===== src/rtl/dsp_frame_scheduler.sv =====
// Frame sequencer for a fixed-length DSP program: latches a frame, starts the core, waits program + drain, captures results.
// Optional DSP_FRAME_COUNTER_EN adds a 32-bit wrapping count of completed frames on frame_count.
module dsp_frame_scheduler #(
    parameter int PROGRAM_LEN = 512,
    parameter int PIPE_DEPTH  = 4,
    parameter int DWW         = 36,
    parameter int PAW         = 8
) (
    input  logic                clk,
    input  logic                reset,
    input  logic                sample_strobe,
    input  logic [7:0][DWW-1:0] frame_in,
    output logic [7:0][DWW-1:0] dsp_inputs,
    output logic                dsp_start,
    input  logic [7:0][DWW-1:0] dsp_outputs,
    output logic [7:0][DWW-1:0] frame_out,
    output logic                frame_out_valid,
    output logic                busy,
    output logic                overrun,
    input  logic                overrun_clear,
    input  logic                host_wr_valid,
    output logic                host_wr_ready,
    input  logic [PAW-1:0]      host_wr_addr,
    input  logic [DWW-1:0]      host_wr_data,
    output logic                pmem_wr_en,
    output logic [PAW-1:0]      pmem_wr_addr,
    output logic [DWW-1:0]      pmem_wr_data
`ifdef DSP_FRAME_COUNTER_EN
    ,
    output logic [31:0]         frame_count
`endif
);

    localparam int CNT_MAX = (PROGRAM_LEN > PIPE_DEPTH) ? PROGRAM_LEN : PIPE_DEPTH;
    localparam int CW      = (CNT_MAX > 1) ? $clog2(CNT_MAX) : 1;
    localparam logic [CW-1:0] RUN_LAST_CNT   = CW'(PROGRAM_LEN - 1);
    localparam logic [CW-1:0] DRAIN_LAST_CNT = (PIPE_DEPTH > 0) ? CW'(PIPE_DEPTH - 1) : '0;

    typedef enum logic [1:0] {IDLE, START, RUN, DRAIN} state_t;

    state_t          state_reg, state_next;
    logic [CW-1:0]   cnt_reg, cnt_next;
    logic            run_last, drain_last, frame_done, capture_in;
    logic            frame_out_valid_reg, overrun_reg;
    logic [7:0][DWW-1:0] dsp_inputs_reg, frame_out_reg;

    assign run_last   = (state_reg == RUN) && (cnt_reg == RUN_LAST_CNT);
    assign drain_last = (state_reg == DRAIN) && (cnt_reg == DRAIN_LAST_CNT);
    assign frame_done = (PIPE_DEPTH == 0) ? run_last : drain_last;
    assign capture_in = (state_reg == IDLE) && sample_strobe;

    // State register and phase counter
    always_ff @(posedge clk) begin
        if (reset) begin
            state_reg <= IDLE;
            cnt_reg   <= '0;
        end else begin
            state_reg <= state_next;
            cnt_reg   <= cnt_next;
        end
    end

    always_comb begin
        state_next = state_reg;
        unique case (state_reg)
            IDLE:    if (sample_strobe) state_next = START;
            START:   state_next = RUN;
            RUN:     if (run_last) state_next = (PIPE_DEPTH == 0) ? IDLE : DRAIN;
            DRAIN:   if (drain_last) state_next = IDLE;
            default: state_next = IDLE;
        endcase
    end

    // Counter restarts at zero on every state change so RUN and DRAIN share it
    always_comb begin
        cnt_next = cnt_reg;
        if (state_next != state_reg)
            cnt_next = '0;
        else if (state_reg == RUN || state_reg == DRAIN)
            cnt_next = cnt_reg + 1'b1;
    end

    always_comb begin
        dsp_start     = 1'b0;
        busy          = 1'b1;
        host_wr_ready = 1'b0;
        unique case (state_reg)
            IDLE: begin
                busy          = 1'b0;
                host_wr_ready = !sample_strobe && !reset;
            end
            START:   dsp_start = 1'b1;
            default: ;
        endcase
    end

    assign pmem_wr_en   = host_wr_valid && host_wr_ready;
    assign pmem_wr_addr = host_wr_addr;
    assign pmem_wr_data = host_wr_data;

    generate
        for (genvar gi = 0; gi < 8; gi++) begin : g_lane
            always_ff @(posedge clk) begin
                if (reset) begin
                    dsp_inputs_reg[gi] <= '0;
                    frame_out_reg[gi]  <= '0;
                end else begin
                    if (capture_in) dsp_inputs_reg[gi] <= frame_in[gi];
                    if (frame_done) frame_out_reg[gi]  <= dsp_outputs[gi];
                end
            end
        end
    endgenerate

    // A strobe landing on a busy frame sets overrun even if clear is asserted too
    always_ff @(posedge clk) begin
        if (reset) begin
            frame_out_valid_reg <= 1'b0;
            overrun_reg         <= 1'b0;
        end else begin
            frame_out_valid_reg <= frame_done;
            if (sample_strobe && busy)
                overrun_reg <= 1'b1;
            else if (overrun_clear)
                overrun_reg <= 1'b0;
        end
    end

    assign dsp_inputs      = dsp_inputs_reg;
    assign frame_out       = frame_out_reg;
    assign frame_out_valid = frame_out_valid_reg;
    assign overrun         = overrun_reg;

`ifdef DSP_FRAME_COUNTER_EN
    logic [31:0] frame_count_reg;

    always_ff @(posedge clk) begin
        if (reset)
            frame_count_reg <= '0;
        else if (frame_out_valid_reg)
            frame_count_reg <= frame_count_reg + 32'd1;
    end

    assign frame_count = frame_count_reg;
`endif

endmodule


===== config.mk =====
export PLATFORM = ihp-sg13g2
export DESIGN_NAME = dsp_frame_scheduler
export DESIGN_NICKNAME = d
export VERILOG_FILES = /design/src/rtl/dsp_frame_scheduler.sv
export SDC_FILE = /design/constraint.sdc
export NUM_CORES = 1
export LEC_CHECK = 0
export BUFFER_PORTS_ARGS = -buffer_cell sg13g2_buf_2
export CORE_AREA = 18 18 414 417
export CTS_CLUSTER_DIAMETER = 120
export CTS_CLUSTER_SIZE = 8
export DETAILED_ROUTE_END_ITERATION = 16
export DIE_AREA = 0 0 432 435
export PLACE_DENSITY = 0.59
export SYNTH_ARGS = -nofsm -noshare
export SYNTH_HDL_FRONTEND = slang
export SYNTH_SLANG_ARGS = --single-unit

===== constraint.sdc =====
create_clock -name clk -period 3.75 [get_ports clk]
set_clock_uncertainty 0.15 [all_clocks]
set_input_delay 0.1875 -clock clk [delete_from_list [all_inputs] [get_ports clk]]
set_output_delay 0.1875 -clock clk [all_outputs]
set_load 0.02 [all_outputs]

; ---- Word level (Yosys, flattened, before mapping)
; Cells that the tools add are included.
[classes]
addsub = 1
n_mul = 0
div = 0
magnitude_cmp = 0
n_eq_ne = 6
shift = 0
mux = 9
bitwise = 0
n_reduce_logical = 12
[op_table]
columns = cell, count
row1 = $add 9x1->9 const B, 1
row2 = $eq 9x2->1 const B, 1
row3 = $eq 9x9->1 const B, 1
row4 = $pmux 2 s4, 1
row5 = $logic_and 1x1->1, 6
row6 = $mux 2, 3
row7 = $mux 1, 5
row8 = $eq 2x2->1 const B, 2
row9 = $eq 2x1->1 const B, 1
row10 = $logic_not 1->1, 2
row11 = $logic_not 2->1, 1
row12 = $ne 2x2->1, 1
row13 = $reduce_bool 2->1, 1
row14 = $reduce_or 2->1, 1
row15 = $logic_or 1x1->1, 1
[totals]
register_bits = 589
latch_bits = 0
ramBits = 0
mem_bits_ro = 0
input_bits = 625
output_inout_bits = 626
wordCells = 48
memories = 0

; ---- Logic depth before layout (Yosys ltp)
; Gate-level depths: netlist of run 1.
[logic_depth]
depth_word = 6
ltp_mapped = 9
mapped_depth_nobuf = 4

; ---- Least setup slack after synthesis of run 1
; No wires, ideal clock.
[synth_timing]
path_kind = register to register
from = register cnt_reg[4]
to = register frame_out_reg, in the netlist frame_out[0]
setup_time_ns = 0.122
arrival_time_ns = 1.163
t_required_ns = 3.478
slack_ns = 2.316
stages_incl_launch_ff = 10
n_path_buf = 5
period_less_slack_ns = 1.434
path_cell_list = dfrbpq_1 > buf_4 > or4_1 > or3_1 > buf_4 > o21ai_1 > buf_8 > buf_16 > buf_16 > o21ai_1
[synth_via]
elab_chain_cells = 2
[synth_rtl]
columns = element, line_no
row1 = "start, declared", 42  ; logic [CW-1:0] cnt_reg, cnt_next;
row2 = "start signal, assigned", 59  ; cnt_reg <= cnt_next;
row3 = $eq 9x2->1, 48  ; assign drain_last = (state_reg == DRAIN) && (cnt_reg == DRAIN_LAST_CNT);
row4 = $logic_and 1x1->1, 48
row5 = "end signal, assigned by index", 109  ; if (frame_done) frame_out_reg[gi] <= dsp_outputs[gi];
row6 = "end, declared", 45  ; logic [7:0][DWW-1:0] dsp_inputs_reg, frame_out_reg;
; No other way between the ends.
; A chain may end at the register's enable or synchronous reset.

==> impl_metrics.py, run 1 <==
metrics = {
    "outcome": {
        "status": "finished with violations",
        "violations": "max-fanout violations",
    },
    "sta": {
        "slew_violations": 0,
        "setup_viol": 0,
        "fin_crit_sh": 0.634,
        "rsz0062_at_grt": "false",
        "fmax_mhz": 421,
        "max_slew_margin": 0.613,
        "drv_fanout": 1,
        "hold_viol_final": 0,
        "worst_pin_slew_ns": 0.970,
        "setup_tns_ns": 0,
        "min_period_ns": 2.38,
    },
    "global_routing": {
        "grt_use_total": 0.113,
        "grt_first_pass_wirelength_um": 233000,
        "grt_pass1_vias": 26600,
        "grt_antenna_before_repair": 1,
        "grt-ovfl-total": 0,
        "grt_max_degree": 17,
    },
    "worst_setup_path": {
        "endpoint_kind": "register",
        "crit_type": "input pin to register",
        "crit_chain": "dlygate4sd3_1 > buf_2 > nand3b_1 > nor4_2 > buf_4 > buf_1 > buf_1 > nand2_1 > o21ai_1",
        "cp_common_cell": "buf_1",
        "cp_slowest_cell": "nor4_2",
        "slowest_delay_ns": 0.76,
        "cp_num_buf_inv": 5,
        "critPathRequiredTime_ns": 3.79,
        "cp_top_family": "buffers and inverters",
        "critPathLaunchType": "input pin",
        "cp_max_fo": 8,
        "arrival_ns": 2.42,
    },
    "hold_path": {
        "hp-class": "register to register",
    },
    "detailed_routing": {
        "vias_per_cell": 5.17,
        "postRouteAntennaNets": 0,
        "vias": 26200,
        "drc": 0,
        "drt_wl_total_um": 170000,
        "dr.pass1.iters": 5,
        "drt_iter0_drc": 2032,
        "detail_route.wl_per_cell_um": 33.5,
    },
    "synthesis": {
        "synth_cell_type_count": 28,
        "yosysTopAreaCell": "dfrbpq_1",
        "synthCells": 2592,
        "yosys.cell_count.top_type": "nand2_1",
        "yosys-top-cells-area": "dfrbpq_1 63%, nand2_1 14%, a21oi_1 5.7%, o21ai_1 5.7%, inv_1 3.5%",
        "ys_warn_count": 1,
        "netlist_top_cells_count": "869 x nand2_1, 589 x dfrbpq_1, 291 x inv_1",
        "seq_area_frac_synth": 0.632,
        "netlist.area_leader.share": 0.632,
        "netlist_area_um2": 45600,
        "yosys_register_bits": 589,
        "avgSynthCellArea_um2": 17.6,
        "synth_ff_type": "dfrbpq_1",
    },
    "pwr": {
        "p_per_area_nw_per_um2": 220,
        "p_leak_nw": 5830,
        "p_comb_frac": 0.091,
        "p_sw_frac": 0.175,
        "finalPower_w": 0.0161,
        "power.internal_w": 0.0133,
        "ir_drop_uv": 4380,
        "p_seq_frac": 0.549,
        "p_sw_w": 0.00282,
        "power_frac_clock": 0.359,
    },
    "floorplanning": {
        "num_rows": 105,
        "coreArea_um2": 157000,
        "dieHeight_um": 435,
        "start_util": 0.291,
        "dieArea_um2": 188000,
        "tapCellCount": 0,
        "io_pins": 1251,
        "fp.dieW_um": 432,
    },
    "clock_tree": {
        "cts_inserted_buffers": 92,
        "clock_latency_ns": 0.34,
        "cts_resized": 0,
        "cts_setup_buffers": 0,
        "path_clk_slew_ns": 0.02,
        "cts.path.max_buffers": 3,
        "h-tree-depth": 4,
        "clock-root-buffer": "buf_16",
        "cts_tree": "done",
        "numClockSinks": 589,
        "hold_buffers": 578,
    },
    "place": {
        "portBuffers": 1162,
        "dp_hpwl_um": 134000,
        "place.gp.congestion": 0.707,
    },
    "run": {
        "maxCapViolCount": 0,
    },
    "final_layout": {
        "drive_above_1_share": 0.252,
        "syn_to_final_growth_pct": 60.3,
        "n_fill_cell": 8990,
        "postLayoutCoreUtil": 0.466,
        "final_nets": 5677,
    },
}
## routing by layer
metal / wire (µm) / GRT usage
Metal2: 86400 / 0.275
Metal5: 105 / 0
Metal4: 7250 / 0.00361
Metal3: 75800 / 0.182
## final cells by class
class / instances / area [µm²] / share of cell area
Sequential cell: 589 / 28900 / 0.394
Timing Repair Buffer: 1995 / 21900 / 0.300
Multi-Input combinational cell: 1494 / 12000 / 0.165
Clock buffer: 98 / 4450 / 0.0608
Tie cell: 589 / 4270 / 0.0584
Inverter: 291 / 1580 / 0.0217
Clock inverter: 3 / 21.8 / 0.000298
Antenna cell: 1 / 5.44 / 0.0000744
## kinds of logic (layout without fill, tap and decap cells)
logic type                after synthesis  after routing  share of synthesized area
and+or+nand+nor                       904            904                      0.146
buffers and inverters                 508           2387                      0.104
AOI/OAI and AO/OA                     582            582                      0.116
other                                   1            590                   0.000159
xor gates and xnor gates                8              8                    0.00254
DFF                                   589            589                      0.632
## stage by stage
step	hold WS [ns]	instance area, µm²	cells	worst slack, ns
6_report	0.141	73100	5060	1.37
5_1_grt	0.0561	73100	5059	1.14
4_1_cts	0.00178	73100	5057	1.34
3_5_place_dp	0.138	59200	4378	1.34
3_3_place_gp	0.135	59200	4378	1.40
2_1_floorplan	0.133	49900	3180	2.32
## power groups by stage
stage,clock network [W],registers [W],logic (W)
2_1_floorplan,0,0.00901,0.000450
5_1_grt,0.00608,0.00886,0.00158
6_report,0.00578,0.00885,0.00147
3_5_place_dp,0,0.00891,0.00104
3_3_place_gp,0,0.00891,0.00104
4_1_cts,0.00584,0.00884,0.00144
## worst register-to-register path: stages, from the launching register on
cell	delay, ns
dfrbpq_1	0.21
or4_1	0.24
or3_1	0.20
o21ai_1	0.59
buf_1	0.31
buf_1	0.22
buf_1	0.23
o21ai_1	0.10
## layout by cell type (no fill, tap or decap), types with 2 or more instances in the layout
master         instances
nand2_1              869
inv_1                293
buf_4                  2
buf_2               1170
nor2b_1                3
xor2_1                 6
tiehi                589
dfrbpq_1             589
o21ai_1              289
a21oi_1              289
buf_8                  2
nor2_1                14
xnor2_1                2
a22oi_1                2
nand3_1                3
dlygate4sd3_1        580
buf_16                98
and2_1                 3
nand4_1                2
nand3b_1               2
a21o_1                 2
buf_1                241
and4_1                 2
## worst paths after layout
kind                          startpoint                     endpoint  slack (ns)  depth (start not counted)
max reg2reg      cnt_reg[4]$_SDFFE_PP0P_  frame_out[107]$_SDFFE_PP0P_        1.37                          7
min          dsp_inputs[59]$_SDFFE_PP0P_  dsp_inputs[59]$_SDFFE_PP0P_        0.14                          2
min reg2reg  dsp_inputs[59]$_SDFFE_PP0P_  dsp_inputs[59]$_SDFFE_PP0P_        0.14                          2
max                                reset  frame_out[282]$_SDFFE_PP0P_        1.37                          9
(Power assumes the default switching activity.)
==> run 2, diff against run 1 <==
==> constraint.sdc (replaced) <==
create_clock -name clk -period 2.48 [get_ports clk]
set_clock_uncertainty 0.15 [all_clocks]
set_input_delay 0.124 -clock clk [delete_from_list [all_inputs] [get_ports clk]]
set_output_delay 0.124 -clock clk [all_outputs]
set_load 0.02 [all_outputs]
==> run 2 against run 1 <==
The run still ends with max-fanout violations unresolved. Worst setup slack lost 1.1 ns. Global-route usage is essentially flat. Critical path depth is the same. Critical path type is now register to register. Register-to-register slack lost 1.1 ns. Die area is the same. Sequential share of layout area shrank 0.30 points. Clock-buffer cell count grew 2. Clock power grew 54%. Largest cell class unchanged.
==> impl_metrics.py, run 2 (synthesis gave the netlist of run 1 again) <==
metrics = {
    "sta": {
        "max_slew_margin": 0.869,
        "setup_tns_ns": 0,
        "fmax_mhz": 451,
        "setup_viol": 0,
        "rsz0062_at_grt": "false",
        "setup_ws_ns": 0.261,
        "fin_crit_sh": 0.895,
        "worst_pin_slew_ns": 0.329,
        "slew_violations": 0,
        "drv_fanout": 1,
        "min_period_ns": 2.22,
        "hold_viol_final": 0,
    },
    "worst_setup_path": {
        "critPathRequiredTime_ns": 2.55,
        "r2r-start": "state_reg[1]$_SDFF_PP0_",
        "slowest_delay_ns": 0.41,
        "endpoint_kind": "register",
        "cp_common_cell": "buf_1",
        "cp-startpoint": "state_reg[1]$_SDFF_PP0_",
        "crit_chain": "buf_1 > nor2_1 > nand2_1 > buf_1 > buf_1 > buf_1 > nand2_1 > a21oi_1 > dlygate4sd3_1",
        "cp_max_fo": 8,
        "crit_type": "register to register",
        "cp_slowest_cell": "dlygate4sd3_1",
        "arrival_ns": 2.29,
        "critPathLaunchType": "register",
    },
    "floorplanning": {
        "io_pins": 1251,
        "tapCellCount": 0,
        "start_util": 0.291,
        "num_rows": 105,
        "fp.dieW_um": 432,
        "dieHeight_um": 435,
        "coreArea_um2": 157000,
        "dieArea_um2": 188000,
    },
    "global_routing": {
        "grt-ovfl-total": 0,
        "grt_pass1_vias": 26300,
        "grt_max_degree": 17,
        "grt_first_pass_wirelength_um": 233000,
        "grt_antenna_before_repair": 1,
        "grt_use_total": 0.113,
    },
    "clock_tree": {
        "cts.path.max_buffers": 3,
        "numClockSinks": 589,
        "cts_inserted_buffers": 94,
        "clock-root-buffer": "buf_16",
        "path_clk_slew_ns": 0.03,
        "h-tree-depth": 4,
        "cts_setup_buffers": 0,
        "clock_latency_ns": 0.34,
        "cts_tree": "done",
    },
    "place": {
        "dp_hpwl_um": 134000,
        "place.gp.congestion": 0.705,
        "place_area_um2": 59300,
        "place_ws_ns": 0.618,
        "portBuffers": 1162,
    },
    "final_layout": {
        "drive_above_1_share": 0.252,
        "n_fill_cell": 9022,
        "multi_input_area_um2": 12000,
        "postLayoutCoreUtil": 0.470,
        "final_common_cell": "buf_2",
        "regArea_um2": 28900,
        "postLayoutCellArea_um2": 73700,
        "syn_to_final_growth_pct": 61.5,
        "antenna-diode-count": 0,
        "final_nets": 5709,
        "mostFrequentLayoutCells": "1171 x buf_2, 869 x nand2_1, 602 x dlygate4sd3_1",
    },
    "pwr": {
        "ir_drop_uv": 20600,
        "power.internal_w": 0.0202,
        "finalPower_w": 0.0246,
        "p_sw_frac": 0.177,
        "p_comb_frac": 0.092,
        "p_per_area_nw_per_um2": 333,
        "p_leak_nw": 5790,
        "p_seq_frac": 0.545,
        "power_frac_clock": 0.363,
        "p_sw_w": 0.00434,
    },
    "detailed_routing": {
        "vias_per_cell": 5.12,
        "drc": 0,
        "postRouteAntennaNets": 0,
        "vias": 26100,
        "detail_route.wl_per_cell_um": 33.4,
        "drt_wl_total_um": 170000,
        "drt_iter0_drc": 1927,
        "dr.pass1.iters": 5,
    },
    "outcome": {
        "violations": "max-fanout violations",
        "status": "finished with violations",
    },
    "run": {
        "maxCapViolCount": 0,
    },
    "hold_path": {
        "hp-class": "input pin to primary output",
        "hold_start": "host_wr_addr[2]",
    },
}
run 2: cell count changes in the layout (fill, tap and decap cells not counted):
cell           change
dlygate4sd3_1     +22
buf_8              +4
buf_1              +3
inv_1              +2
inv_2              +2
antennanp          -1
buf_16             +1
buf_2              +1
buf_4              +1
run 2: layer usage:
metal / share of wire / routed length (µm) / track usage / vias to the layer above
Metal1: - / - / - / 13000
Metal2: 0.51 / 87700 / 0.276 / 12200
Metal3: 0.44 / 75600 / 0.180 / 885
Metal4: 0.041 / 6990 / 0.00586 / 14
Metal5: 0.00061 / 104 / 0.0000536 / -
run 2: worst max-delay path: cells and delay by family, from the launching register on:
kind / cells / cell delay [ns]
AOI/OAI and AO/OA: 1 / 0.09
buffers and inverters: 5 / 1.12
DFF: 1 / 0.17
and+or+nand+nor: 3 / 0.57
run 2: power by group through the flow:
stage	logic, W	registers, W	clock network (W)
2_1_floorplan	0.000680	0.0136	0
3_3_place_gp	0.00157	0.0135	0
3_5_place_dp	0.00158	0.0135	0
4_1_cts	0.00221	0.0134	0.00898
5_1_grt	0.00242	0.0134	0.00934
6_report	0.00226	0.0134	0.00891
run 2: area by class of cell:
type,count,area share
clock buffer,100,0.0612
clock inverter,7,0.000640
inverter,291,0.0215
multi-input combinational,1494,0.163
sequential,589,0.391
tie,589,0.0580
timing repair buffer,2025,0.304
run 2: final timing paths:
| kind | slack, ns | to | depth (start not counted) |
|---|---|---|---|
| min | 0.1 | pmem_wr_addr[2] | 0 |
| max | 0.26 | dsp_inputs[35]$_SDFFE_PP0P_ | 9 |
| min reg2reg | 0.14 | frame_out[72]$_SDFFE_PP0P_ | 2 |
| max reg2reg | 0.26 | dsp_inputs[35]$_SDFFE_PP0P_ | 9 |
run 2: per-stage QoR:
step                hold slack (ns)  cells
floorplan                    0.0695   3180
global placement             0.0981   4386
detailed placement           0.0981   4386
CTS                          0.0709   5095
global route                 0.0813   5095
finish                       0.0980   5095
run 2: what timing repair did:
| action | 4_1_cts | 5_1_grt |
|---|---|---|
| resized for setup | 0 | 0 |
| hold buffers | 602 | 0 |
| hold endpoints to repair | 580 | 0 |
==> run 3, diff against run 2 <==
--- a/config.mk
+++ b/config.mk
@@ -6,12 +6,14 @@
 export NUM_CORES = 1
 export LEC_CHECK = 0
 export BUFFER_PORTS_ARGS = -buffer_cell sg13g2_buf_2
+export CAP_MARGIN = 10
 export CORE_AREA = 18 18 414 417
 export CTS_CLUSTER_DIAMETER = 120
 export CTS_CLUSTER_SIZE = 8
 export DETAILED_ROUTE_END_ITERATION = 16
 export DIE_AREA = 0 0 432 435
 export PLACE_DENSITY = 0.59
+export RECOVER_POWER = 50
 export SYNTH_ARGS = -nofsm -noshare
 export SYNTH_HDL_FRONTEND = slang
 export SYNTH_SLANG_ARGS = --single-unit
==> run 3 against run 2 <==
The run still ends with max-fanout violations unresolved. First-iteration DRC count grew 4.9%. Clock power hardly changed. Sequential share of layout area up 0.55 points. Largest cell class unchanged.
==> impl_metrics.py, run 3 (synthesis gave the netlist of run 1 again) <==
metrics = {
    "outcome": {
        "status": "finished with violations",
        "violations": "max-fanout violations",
    },
    "sta": {
        "max_slew_margin": 0.869,
        "rsz0062_at_grt": "false",
        "fin_crit_sh": 0.894,
        "hold_viol_final": 0,
        "drv_fanout": 1,
        "min_period_ns": 2.22,
        "setup_tns_ns": 0,
        "setup_ws_ns": 0.264,
        "worst_pin_slew_ns": 0.328,
        "slew_violations": 0,
        "setup_viol": 0,
        "fmax_mhz": 451,
    },
    "final_layout": {
        "regArea_um2": 28900,
        "n_fill_cell": 9303,
        "syn_to_final_growth_pct": 59.3,
        "antenna-diode-count": 0,
        "drive_above_1_share": 0.141,
        "fin_cells": 5095,
        "final_common_cell": "nand2_1",
        "final_nets": 5709,
        "mostFrequentLayoutCells": "869 x nand2_1, 807 x buf_1, 608 x buf_2",
        "postLayoutCellArea_um2": 72700,
        "multi_input_area_um2": 12000,
    },
    "worst_setup_path": {
        "cp_common_cell": "buf_1",
        "slowest_delay_ns": 0.41,
        "cp_max_fo": 8,
        "reg2reg_slack_ns": 0.26,
        "reg2reg_depth": 9,
        "crit_type": "register to register",
        "critPathRequiredTime_ns": 2.55,
        "r2r-start": "state_reg[1]$_SDFF_PP0_",
        "cp_slowest_cell": "dlygate4sd3_1",
        "arrival_ns": 2.28,
        "r2r_end": "dsp_inputs[35]$_SDFFE_PP0P_",
        "endpoint_kind": "register",
        "cp_num_buf_inv": 5,
        "crit_chain": "buf_1 > nor2_1 > nand2_1 > buf_1 > buf_1 > buf_1 > nand2_1 > a21oi_1 > dlygate4sd3_1",
        "cp_top_family": "buffers and inverters",
        "critPathLaunchType": "register",
    },
    "detailed_routing": {
        "postRouteAntennaNets": 0,
        "dr.pass1.iters": 5,
        "wl_metal2_um": 87200,
        "vias": 26100,
        "drc": 0,
        "detail_route.wl_per_cell_um": 33.3,
        "highest_layer": "Metal5",
        "wl_metal3_um": 75500,
        "vias_per_cell": 5.12,
        "drt_wl_total_um": 170000,
        "route.metal4.wl_um": 7030,
        "drt_iter0_drc": 2021,
    },
    "hold_path": {
        "holdPathStages": 0,
        "hold_start": "host_wr_addr[2]",
        "hp-class": "input pin to primary output",
        "hold_path_end": "pmem_wr_addr[2]",
    },
    "floorplanning": {
        "fp.dieW_um": 432,
        "io_pins": 1251,
        "tapCellCount": 0,
        "coreArea_um2": 157000,
        "start_util": 0.291,
        "dieHeight_um": 435,
        "num_rows": 105,
        "dieArea_um2": 188000,
    },
    "run": {
        "maxCapViolCount": 0,
    },
    "global_routing": {
        "grt-ovfl-total": 0,
        "grt_pass1_vias": 26300,
        "grt_use_total": 0.113,
        "grt_antenna_before_repair": 1,
        "grt_max_degree": 17,
        "grt_first_pass_wirelength_um": 233000,
    },
    "place": {
        "place.gp.congestion": 0.705,
        "portBuffers": 1162,
        "place_inst": 4386,
        "place_ws_ns": 0.618,
        "place_area_um2": 59300,
        "dp_hpwl_um": 134000,
    },
    "pwr": {
        "ir_drop_uv": 12700,
        "p_leak_nw": 5780,
        "p_per_area_nw_per_um2": 337,
        "finalPower_w": 0.0245,
    },
    "clock_tree": {
        "cts_resized": 0,
        "path_clk_slew_ns": 0.03,
        "cts_inserted_buffers": 94,
        "cts_tree": "done",
        "clock_latency_ns": 0.34,
        "hold_buffers": 602,
        "cts.path.max_buffers": 3,
        "cts_setup_buffers": 0,
        "numClockSinks": 589,
        "clock-root-buffer": "buf_16",
        "h-tree-depth": 4,
    },
}
[run 3: power by group]
group | total, W | internal [W] | switching [W]
Clock | 0.00890 | 0.00584 | 0.00306
Combinational | 0.00220 | 0.00104 | 0.00115
Sequential | 0.0134 | 0.0133 | 0.000113
[run 3: how the worst max path moves through the flow]
stage / start / end / slack [ns] / cells past startpoint
2_1_floorplan: cnt_reg[4]$_SDFFE_PP0P_ / frame_out[0]$_SDFFE_PP0P_ / 1.05 / 9
3_3_place_gp: cnt_reg[4]$_SDFFE_PP0P_ / frame_out[163]$_SDFFE_PP0P_ / 0.63 / 8
3_5_place_dp: cnt_reg[4]$_SDFFE_PP0P_ / frame_out[121]$_SDFFE_PP0P_ / 0.62 / 8
4_1_cts: state_reg[1]$_SDFF_PP0_ / dsp_inputs[71]$_SDFFE_PP0P_ / 0.31 / 9
5_1_grt: state_reg[1]$_SDFF_PP0_ / dsp_inputs[35]$_SDFFE_PP0P_ / 0.1 / 9
6_report: state_reg[1]$_SDFF_PP0_ / dsp_inputs[35]$_SDFFE_PP0P_ / 0.26 / 9
[run 3: per-stage QoR]
stage / hold slack [ns] / util
after detailed placement: 0.0981 / 0.378
after global routing: 0.0813 / 0.463
final: 0.0980 / 0.463
after global placement: 0.0981 / 0.378
after floorplan: 0.0695 / -
after CTS: 0.0709 / 0.470
[run 3: area by class of cell]
class	instances	area share
Sequential cell	589	0.397
Timing Repair Buffer	2025	0.294
Multi-Input combinational cell	1494	0.166
Clock buffer	100	0.0621
Tie cell	589	0.0588
Inverter	291	0.0218
Clock inverter	7	0.000649
[run 3: routing by layer]
metal	track usage	vias to the layer above
Metal1	-	13000
Metal2	0.276	12200
Metal3	0.180	846
Metal4	0.00586	16
Metal5	0.0000536	-
